<file path="config.mk">
export PLATFORM = ihp-sg13g2
export DESIGN_NAME = factorial_queue_controller
export DESIGN_NICKNAME = d
export VERILOG_FILES = /design/src/rtl/fqc_pkg.sv /design/src/rtl/factorial_queue_controller_fifo.sv /design/src/rtl/factorial_queue_controller.sv
export SDC_FILE = /design/constraint.sdc
export NUM_CORES = 2
export LEC_CHECK = 0
export ABC_CLOCK_PERIOD_IN_PS = 29700
export BUFFER_PORTS_ARGS = -buffer_cell sg13g2_buf_1
export CAP_MARGIN = 0
export CORE_ASPECT_RATIO = 0.7
export CORE_UTILIZATION = 45
export CTS_CLUSTER_DIAMETER = 120
export DETAILED_ROUTE_END_ITERATION = 10
export SLEW_MARGIN = 10
export SYNTH_ARGS = -nofsm -noshare
export SYNTH_HDL_FRONTEND = slang
export SYNTH_HIERARCHICAL = 1
export SYNTH_SLANG_ARGS = --single-unit
</file>
<file path="constraint.sdc">
create_clock -name clk -period 29.7 [get_ports clk]
set_clock_uncertainty 0.2 [all_clocks]
set_input_delay 1.485 -clock clk [delete_from_list [all_inputs] [get_ports clk]]
set_output_delay 1.485 -clock clk [all_outputs]
set_load 0.005 [all_outputs]
</file>
<file path="src/rtl/fqc_pkg.sv">
// Shared definitions for the factorial queue controller: register indices,
// STATUS/interrupt bit positions and the job FSM encoding.
package fqc_pkg;

  localparam logic [2:0] REG_CTRL      = 3'd0;
  localparam logic [2:0] REG_STATUS    = 3'd1;
  localparam logic [2:0] REG_INTR_EN   = 3'd2;
  localparam logic [2:0] REG_INTR_STAT = 3'd3;
  localparam logic [2:0] REG_OPERAND   = 3'd4;
  localparam logic [2:0] REG_RESULT_H  = 3'd5;
  localparam logic [2:0] REG_RESULT_L  = 3'd6;

  localparam int CTRL_ENABLE = 0;
  localparam int CTRL_CLEAR  = 1;

  localparam int ST_BUSY        = 0;
  localparam int ST_OP_FULL     = 1;
  localparam int ST_OP_EMPTY    = 2;
  localparam int ST_RES_EMPTY   = 3;
  localparam int ST_RES_FULL    = 4;
  localparam int ST_OP_CNT_LSB  = 8;
  localparam int ST_RES_CNT_LSB = 16;

  localparam int INTR_RESULT   = 0;
  localparam int INTR_OVERFLOW = 1;
  localparam int INTR_TIMEOUT  = 2;
  localparam int INTR_W        = 3;

  typedef enum logic [1:0] {
    S_IDLE  = 2'd0,
    S_ISSUE = 2'd1,
    S_WAIT  = 2'd2
  } fsm_state_t;

endpackage

</file>
<file path="src/rtl/factorial_queue_controller_fifo.sv">
// Synchronous show-ahead FIFO with flush; a push into a full FIFO is accepted
// only when a pop frees a slot in the same cycle.
module sync_fifo #(
  parameter int WIDTH = 8,
  parameter int DEPTH = 4
) (
  input  logic                     clk,
  input  logic                     reset,
  input  logic                     push,
  input  logic                     pop,
  input  logic                     flush,
  input  logic [WIDTH-1:0]         din,
  output logic [WIDTH-1:0]         head,
  output logic [$clog2(DEPTH):0]   count,
  output logic                     full,
  output logic                     empty
);

  localparam int AW = $clog2(DEPTH);

  logic [WIDTH-1:0] mem [DEPTH];
  logic [AW-1:0]    wr_ptr;
  logic [AW-1:0]    rd_ptr;
  logic             do_push;
  logic             do_pop;

  assign full    = (count == (AW+1)'(DEPTH));
  assign empty   = (count == '0);
  assign do_pop  = pop && !empty;
  assign do_push = push && (!full || do_pop);
  assign head    = mem[rd_ptr];

  always_ff @(posedge clk or posedge reset) begin
    if (reset) begin
      wr_ptr <= '0;
      rd_ptr <= '0;
      count  <= '0;
      for (int i = 0; i < DEPTH; i++) mem[i] <= '0;
    end else if (flush) begin
      wr_ptr <= '0;
      rd_ptr <= '0;
      count  <= '0;
    end else begin
      if (do_push) begin
        mem[wr_ptr] <= din;
        wr_ptr      <= wr_ptr + 1'b1;
      end
      if (do_pop) rd_ptr <= rd_ptr + 1'b1;
      case ({do_push, do_pop})
        2'b10:   count <= count + 1'b1;
        2'b01:   count <= count - 1'b1;
        default: ;
      endcase
    end
  end

endmodule

</file>
<file path="src/rtl/factorial_queue_controller.sv">
// Bus-mapped controller for the factorial core: queues operands, runs one job
// at a time under a watchdog, buffers results and raises maskable interrupts.
module factorial_queue_controller
  import fqc_pkg::*;
#(
  parameter int DATA_W    = 64,
  parameter int OP_DEPTH  = 4,
  parameter int RES_DEPTH = 4,
  parameter int TIMEOUT   = 1024
) (
  input  logic              clk,
  input  logic              reset,
  input  logic              s_sel,
  input  logic              s_wr,
  input  logic [15:0]       s_addr,
  input  logic [DATA_W-1:0] s_din,
  output logic [DATA_W-1:0] s_dout,
  output logic              core_start,
  output logic              core_clear,
  output logic [DATA_W-1:0] core_operand,
  input  logic              core_done,
  input  logic [DATA_W-1:0] core_rh,
  input  logic [DATA_W-1:0] core_rl,
  output logic              irq
);

  localparam int OCW  = $clog2(OP_DEPTH) + 1;
  localparam int RCW  = $clog2(RES_DEPTH) + 1;
  localparam int WD_W = $clog2(TIMEOUT + 2);

  fsm_state_t        state;
  logic              enable;
  logic [INTR_W-1:0] intr_en;
  logic [INTR_W-1:0] intr_stat;
  logic [WD_W-1:0]   wd_cnt;

  logic [2:0]        reg_idx;
  logic              wr_en;
  logic              rd_en;
  logic              clear_req;
  logic              issue_go;
  logic              job_done;
  logic              wd_expire;
  logic              op_overflow;
  logic [INTR_W-1:0] hw_set;
  logic [INTR_W-1:0] w1c_mask;
  logic [DATA_W-1:0] rd_data;
  logic              unused_addr;

  logic              op_push, op_pop, op_full, op_empty;
  logic [DATA_W-1:0] op_head;
  logic [OCW-1:0]    op_count;

  logic                res_push, res_pop, res_full, res_empty;
  logic [2*DATA_W-1:0] res_head;
  logic [RCW-1:0]      res_count;

  assign reg_idx     = s_addr[5:3];
  assign unused_addr = ^{s_addr[15:6], s_addr[2:0]};
  assign wr_en       = s_sel && s_wr;
  assign rd_en       = s_sel && !s_wr;
  assign clear_req   = wr_en && (reg_idx == REG_CTRL) && s_din[CTRL_CLEAR];

  assign issue_go    = (state == S_IDLE) && enable && !op_empty && !res_full;
  assign op_pop      = (state == S_ISSUE);
  assign op_push     = wr_en && (reg_idx == REG_OPERAND);
  assign op_overflow = op_push && op_full && !op_pop;

  // A clear in the same cycle discards any result the core presents.
  assign job_done  = (state == S_WAIT) && core_done && !clear_req;
  assign wd_expire = (TIMEOUT != 0) && (state == S_WAIT) && !core_done &&
                     (wd_cnt >= WD_W'(TIMEOUT - 1));

  assign res_push = job_done;
  assign res_pop  = rd_en && (reg_idx == REG_RESULT_L) && !res_empty;

  assign irq = |(intr_stat & intr_en);

  always_comb begin
    hw_set                = '0;
    hw_set[INTR_RESULT]   = job_done;
    hw_set[INTR_OVERFLOW] = op_overflow;
    hw_set[INTR_TIMEOUT]  = wd_expire;
    w1c_mask = (wr_en && (reg_idx == REG_INTR_STAT)) ? s_din[INTR_W-1:0] : '0;
  end

  sync_fifo #(.WIDTH(DATA_W), .DEPTH(OP_DEPTH)) u_op_fifo (
    .clk   (clk),
    .reset (reset),
    .push  (op_push),
    .pop   (op_pop),
    .flush (clear_req),
    .din   (s_din),
    .head  (op_head),
    .count (op_count),
    .full  (op_full),
    .empty (op_empty)
  );

  sync_fifo #(.WIDTH(2*DATA_W), .DEPTH(RES_DEPTH)) u_res_fifo (
    .clk   (clk),
    .reset (reset),
    .push  (res_push),
    .pop   (res_pop),
    .flush (clear_req),
    .din   ({core_rh, core_rl}),
    .head  (res_head),
    .count (res_count),
    .full  (res_full),
    .empty (res_empty)
  );

  always_ff @(posedge clk or posedge reset) begin
    if (reset) begin
      state        <= S_IDLE;
      enable       <= 1'b0;
      intr_en      <= '0;
      intr_stat    <= '0;
      wd_cnt       <= '0;
      core_start   <= 1'b0;
      core_clear   <= 1'b0;
      core_operand <= '0;
    end else begin
      core_start <= 1'b0;
      core_clear <= 1'b0;
      if (wr_en && (reg_idx == REG_CTRL))    enable  <= s_din[CTRL_ENABLE];
      if (wr_en && (reg_idx == REG_INTR_EN)) intr_en <= s_din[INTR_W-1:0];
      if (clear_req) begin
        state      <= S_IDLE;
        intr_stat  <= '0;
        core_clear <= 1'b1;
      end else begin
        // Hardware sets are ORed after the W1C mask so a coincident set wins.
        intr_stat <= (intr_stat & ~w1c_mask) | hw_set;
        case (state)
          S_IDLE: begin
            if (issue_go) begin
              state        <= S_ISSUE;
              core_start   <= 1'b1;
              core_operand <= op_head;
              wd_cnt       <= '0;
            end
          end
          S_ISSUE: begin
            state  <= S_WAIT;
            wd_cnt <= wd_cnt + 1'b1;
          end
          S_WAIT: begin
            if (job_done) begin
              state <= S_IDLE;
            end else if (wd_expire) begin
              state      <= S_IDLE;
              core_clear <= 1'b1;
            end else begin
              wd_cnt <= wd_cnt + 1'b1;
            end
          end
          default: state <= S_IDLE;
        endcase
      end
    end
  end

  always_comb begin
    rd_data = '0;
    case (reg_idx)
      REG_CTRL:      rd_data[CTRL_ENABLE] = enable;
      REG_STATUS: begin
        rd_data[ST_BUSY]                   = (state != S_IDLE);
        rd_data[ST_OP_FULL]                = op_full;
        rd_data[ST_OP_EMPTY]               = op_empty;
        rd_data[ST_RES_EMPTY]              = res_empty;
        rd_data[ST_RES_FULL]               = res_full;
        rd_data[ST_OP_CNT_LSB +: OCW]      = op_count;
        rd_data[ST_RES_CNT_LSB +: RCW]     = res_count;
      end
      REG_INTR_EN:   rd_data[INTR_W-1:0] = intr_en;
      REG_INTR_STAT: rd_data[INTR_W-1:0] = intr_stat;
      REG_RESULT_H:  rd_data = res_empty ? '0 : res_head[2*DATA_W-1:DATA_W];
      REG_RESULT_L:  rd_data = res_empty ? '0 : res_head[DATA_W-1:0];
      default:       rd_data = '0;
    endcase
  end

  always_ff @(posedge clk or posedge reset) begin
    if (reset)      s_dout <= '0;
    else if (rd_en) s_dout <= rd_data;
  end

endmodule
</file>
==> metrics.txt <==
# TYPE chip_impl_metric gauge
chip_impl_info{name="end_kind",value="flip-flop"} 1
chip_impl_metric{name="multi_input_area",unit="um2"} 26430
chip_impl_metric{name="drv_fanout",unit=""} 1
chip_impl_metric{name="worst_r2r_path_depth",unit=""} 13
chip_impl_metric{name="track_usage",unit="%"} 9.367
chip_impl_metric{name="switchingPower",unit="mW"} 0.5698
chip_impl_metric{name="ys_ff_latch",unit=""} 932
chip_impl_metric{name="maximum_number_of_pins_on_one_net_before_global_route_repair",unit=""} 17
chip_impl_info{name="synth_ff_type",value="sg13g2_dfrbpq_1"} 1
chip_impl_metric{name="fp.dieH",unit="um"} 378.4
chip_impl_metric{name="htree_num_levels",unit=""} 5
chip_impl_metric{name="port-buffer-count",unit=""} 330
chip_impl_metric{name="max-slew-margin-rel",unit="%"} 72.04
chip_impl_metric{name="yosysTopAreaCellShare",unit="%"} 60.24
chip_impl_metric{name="cts_resized",unit=""} 0
chip_impl_info{name="rsz0062_at_grt",value="false"} 1
chip_impl_metric{name="p_int",unit="mW"} 2.950
chip_impl_metric{name="drt_wl_total",unit="um"} 146100
chip_impl_metric{name="grt-ovfl-total",unit=""} 0
chip_impl_info{name="cts-root-buf",value="sg13g2_buf_16"} 1
chip_impl_metric{name="sequential_cell_area",unit="um2"} 45660
chip_impl_metric{name="final_net_count",unit=""} 3491
chip_impl_metric{name="synth.cell_area",unit="um2"} 75800
chip_impl_metric{name="routedWlPerCell",unit="um"} 44.41
chip_impl_metric{name="clkTransAtPathRegs",unit="ns"} 0.02
chip_impl_metric{name="setup_total_negative_slack",unit="ns"} 0
chip_impl_metric{name="grt_first_pass_wirelength",unit="um"} 219100
chip_impl_metric{name="io_pins",unit=""} 344
chip_impl_metric{name="syn_avg_cell_area",unit="um2"} 29.27
chip_impl_info{name="cp-start-kind",value="primary input"} 1
chip_impl_info{name="worst_path_most_repeated_cell",value="sg13g2_buf_1"} 1
chip_impl_metric{name="p_leak",unit="nW"} 5770
chip_impl_metric{name="synth.yosys.warnings",unit=""} 5
chip_impl_metric{name="die_w",unit="um"} 525.5
chip_impl_metric{name="initialDrtViolationCount",unit=""} 1010
chip_impl_metric{name="clk_latency",unit="ns"} 0.43
chip_impl_metric{name="post_drt_antenna_nets",unit=""} 0
chip_impl_metric{name="floorplan.die_area",unit="um2"} 198800
chip_impl_info{name="tritoncts",value="built"} 1
chip_impl_metric{name="worst_slack",unit="ns"} 24.69
chip_impl_metric{name="drive_above_1_share",unit="%"} 5.961
chip_impl_metric{name="fp.coreArea",unit="um2"} 166700
chip_impl_metric{name="clock_power_share",unit="%"} 36.4
chip_impl_metric{name="finalCritPeriodShare",unit="%"} 16.88
chip_impl_metric{name="setup_viol",unit=""} 0
chip_impl_metric{name="globalplace.congestion",unit=""} 0.5140
chip_impl_metric{name="placement_rows",unit=""} 90
chip_impl_metric{name="antenna_violations_before_repair",unit=""} 6
chip_impl_info{name="synth_area_leaders",value="sg13g2_dfrbpq_1, sg13g2_mux2_1, sg13g2_mux4_1"} 1
chip_impl_metric{name="clk_path_buf_depth",unit=""} 4
chip_impl_metric{name="power_frac_comb",unit="%"} 8.2
chip_impl_metric{name="worst_slew_pin_slew",unit="ns"} 0.7011
chip_impl_metric{name="timing_hold_violations_final",unit=""} 0
chip_impl_info{name="timing_worst_setup_path_type",value="primary input to flip-flop"} 1
chip_impl_info{name="hp-start",value="s_dout[27]"} 1
chip_impl_metric{name="peak_fanout_along_the_critical_path",unit=""} 8
chip_impl_metric{name="cap_violations",unit=""} 0
chip_impl_metric{name="num_vias",unit=""} 24076
chip_impl_metric{name="initial_core_util",unit="%"} 45.46
chip_impl_metric{name="crit_required",unit="ns"} 29.78
chip_impl_metric{name="syn_to_final_growth",unit="%"} 12.84
chip_impl_metric{name="synthCells",unit=""} 2590
chip_impl_metric{name="number_of_remaining_drc_errors",unit=""} 0
chip_impl_metric{name="ir_drop",unit="mV"} 0.6614
chip_impl_metric{name="hold_path_cell_cnt",unit=""} 2
chip_impl_metric{name="cp_data_arrival_time",unit="ns"} 5.09
chip_impl_metric{name="viasPerCell",unit=""} 7.320
chip_impl_metric{name="highest_attainable_clock_frequency",unit="GHz"} 0.1995
chip_impl_metric{name="cts.sinks",unit=""} 932
chip_impl_info{name="worstPathCellList",value="buf_1 -> nand2b_1 -> nor3_1 -> and2_1 -> nand2b_1 -> o21ai_1 -> nor4_2 -> buf_1 -> buf_1 -> buf_1 -> buf_1 -> buf_1 -> buf_1 -> mux2_1"} 1
chip_impl_metric{name="sequentialPowerShare",unit="%"} 55.4
chip_impl_metric{name="first_global_vias",unit=""} 27126
chip_impl_metric{name="nWellTaps",unit=""} 0
chip_impl_info{name="hold_path_end",value="s_dout[27]"} 1
chip_impl_metric{name="netlist_cell_types",unit=""} 37
chip_impl_metric{name="final.min_clock_period",unit="ns"} 5.014
chip_impl_metric{name="synth_fp_nets",unit=""} 2803
chip_impl_metric{name="tritoncts.num_buffers",unit=""} 167
chip_impl_metric{name="cts_post_setup_buffers_inserted",unit=""} 0
chip_impl_metric{name="n_fill_cell",unit=""} 8307
chip_impl_metric{name="synth_seq_area_share",unit="%"} 60.24
chip_impl_info{name="failing_checks",value="fanout limit"} 1
chip_impl_info{name="outcome",value="finished with violations"} 1
chip_impl_metric{name="post_cts_hold_buffer_count",unit=""} 0
chip_impl_metric{name="p_sw_share",unit="%"} 16.16
chip_impl_metric{name="post_detail_place_hpwl",unit="um"} 109700
chip_impl_info{name="worst_path_max_delay_cell",value="sg13g2_nor3_1"} 1
chip_impl_info{name="gate_family_responsible_for_the_most_delay_along_the_worst_path",value="buffers and inverters"} 1
chip_impl_metric{name="pwr_per_cell_area",unit="nW/um2"} 41.23
chip_impl_info{name="hold_class",value="flip-flop to flip-flop"} 1
chip_impl_metric{name="slew_violations",unit=""} 0
chip_impl_metric{name="worst-r2r-setup-slack",unit="ns"} 25.51
chip_impl_metric{name="pre_cts_slack",unit="ns"} 24.22
chip_impl_info{name="cell_taking_the_most_area_after_synthesis",value="sg13g2_dfrbpq_1"} 1
chip_impl_metric{name="max_stage_delay",unit="ns"} 0.46
chip_impl_metric{name="drtPass1Iterations",unit=""} 5
chip_impl_info{name="regToRegEndpoint",value="u_res_fifo/mem[164]"} 1
chip_impl_metric{name="timing.critical_path.buf_inv",unit=""} 7
chip_impl_info{name="reg2reg_from",value="u_res_fifo/count[2]"} 1
## layer usage
metal	routed length, um	vias up	track usage [%]
Metal5	137	-	0
Metal3	68660	242	16.07
Metal2	75620	11845	21.74
Metal1	-	11981	-
Metal4	1637	8	0.09742
## tightest hold or removal path, cell delays in order, from the launching register on
cell	delay, ns
sg13g2_dfrbpq_1	0.17
sg13g2_nand2_1	0.03
sg13g2_o21ai_1	0.04
## per-stage QoR
step | instances | util, % | power, mW | hold WS (ns) | instance area [um2]
after floorplan | 2590 | - | 2.197 | 0.05989 | 75800
after global placement | 3109 | 46.42 | 2.243 | 0.07137 | 77400
after global routing | 3289 | 51.30 | 3.614 | 0.09977 | 85530
final | 3289 | 51.30 | 3.526 | 0.08139 | 85530
after CTS | 3288 | 51.29 | 3.536 | 0.08386 | 85520
after detailed placement | 3109 | 46.42 | 2.257 | 0.07741 | 77400
## cells by family (layout without fill, tap and decap cells)
family	count (synthesis)	in the layout	share of synthesized area, %
AO/OA/AOI/OAI	200	200	2.618
XOR/XNOR	8	8	0.1532
buffers and inverters	218	916	4.895
flip-flops	932	932	60.24
multiplexers	1029	1029	29.70
other	0	1	0
AND/OR/NAND/NOR	203	203	2.394
## worst max path at each step
stage / to / from / slack (ns) / depth (start not counted)
finish: u_res_fifo/mem[164] / s_addr[3] / 24.69 / 14
global route: u_res_fifo/mem[228] / s_addr[3] / 24.32 / 14
CTS: u_res_fifo/mem[164] / s_addr[3] / 24.73 / 14
detailed placement: u_res_fifo/mem[164] / s_addr[3] / 24.22 / 14
global placement: u_res_fifo/mem[165] / s_addr[3] / 24.29 / 14
floorplan: u_res_fifo/count[0] / reset / 19.09 / 1
## registers in the layout, summed over array words and instances, names as in the netlist
name               cells
enable                 1
u_res_fifo/rd_ptr      2
u_res_fifo/wr_ptr      2
u_op_fifo/rd_ptr       2
intr_en                3
u_res_fifo/mem       512
state                  2
u_op_fifo/wr_ptr       2
s_dout                64
u_res_fifo/count       3
wd_cnt                11
intr_stat              3
core_start             1
core_operand          64
u_op_fifo/mem        256
u_op_fifo/count        3
core_clear             1
## placed cells by master, fill, tap and decap left out
master,count
sg13g2_and4_1,4
sg13g2_nand2b_1,14
sg13g2_inv_2,1
sg13g2_o21ai_1,78
sg13g2_buf_1,717
sg13g2_buf_16,179
sg13g2_nand3b_1,4
sg13g2_nor2b_2,1
sg13g2_dfrbpq_1,932
sg13g2_a21oi_1,42
sg13g2_nand2_1,78
sg13g2_nor3_1,10
sg13g2_xor2_1,2
sg13g2_mux2_1,832
sg13g2_inv_1,19
sg13g2_nor4_2,4
sg13g2_or4_2,2
sg13g2_xnor2_1,6
sg13g2_or2_1,3
sg13g2_or4_1,3
sg13g2_nand3_1,10
sg13g2_and4_2,1
sg13g2_a22oi_1,69
sg13g2_and2_1,8
sg13g2_a21o_1,7
sg13g2_antennanp,1
sg13g2_nand4_1,4
sg13g2_nor4_1,6
sg13g2_a221oi_1,4
sg13g2_mux2_2,5
sg13g2_or2_2,3
sg13g2_nor2b_1,15
sg13g2_nor2_1,29
sg13g2_and3_1,4
sg13g2_mux4_1,192
## final cells by class
cell class              instances  share of cell area (%)
clock buffers                 179                   9.494
repair buffers                717                   6.084
multi-input cells            1440                   30.90
flip-flops and latches        932                   53.38
inverters                      20                  0.1294
diodes                          1                0.006364
## cell usage after synthesis, types with 10 or more instances
master and n:
sg13g2_mux4_1 192, sg13g2_buf_1 50, sg13g2_buf_4 20, sg13g2_nand2b_1 14, sg13g2_o21ai_1 78, sg13g2_inv_1 19, sg13g2_nand3_1 10, sg13g2_nor3_1 10
sg13g2_buf_8 43, sg13g2_a21oi_1 42, sg13g2_buf_16 32, sg13g2_a22oi_1 69, sg13g2_buf_2 53, sg13g2_mux2_1 832, sg13g2_nand2_1 78, sg13g2_nor2b_1 15
sg13g2_dfrbpq_1 932, sg13g2_nor2_1 29
## power by group through the flow
stage | Sequential, mW | Clock [mW] | Combinational [mW]
floorplan | 1.98 | 0 | 0.216
global placement | 1.96 | 0 | 0.286
detailed placement | 1.97 | 0 | 0.292
CTS | 1.95 | 1.29 | 0.293
global route | 1.96 | 1.34 | 0.312
finish | 1.95 | 1.28 | 0.290
(Power assumes the default switching activity.)
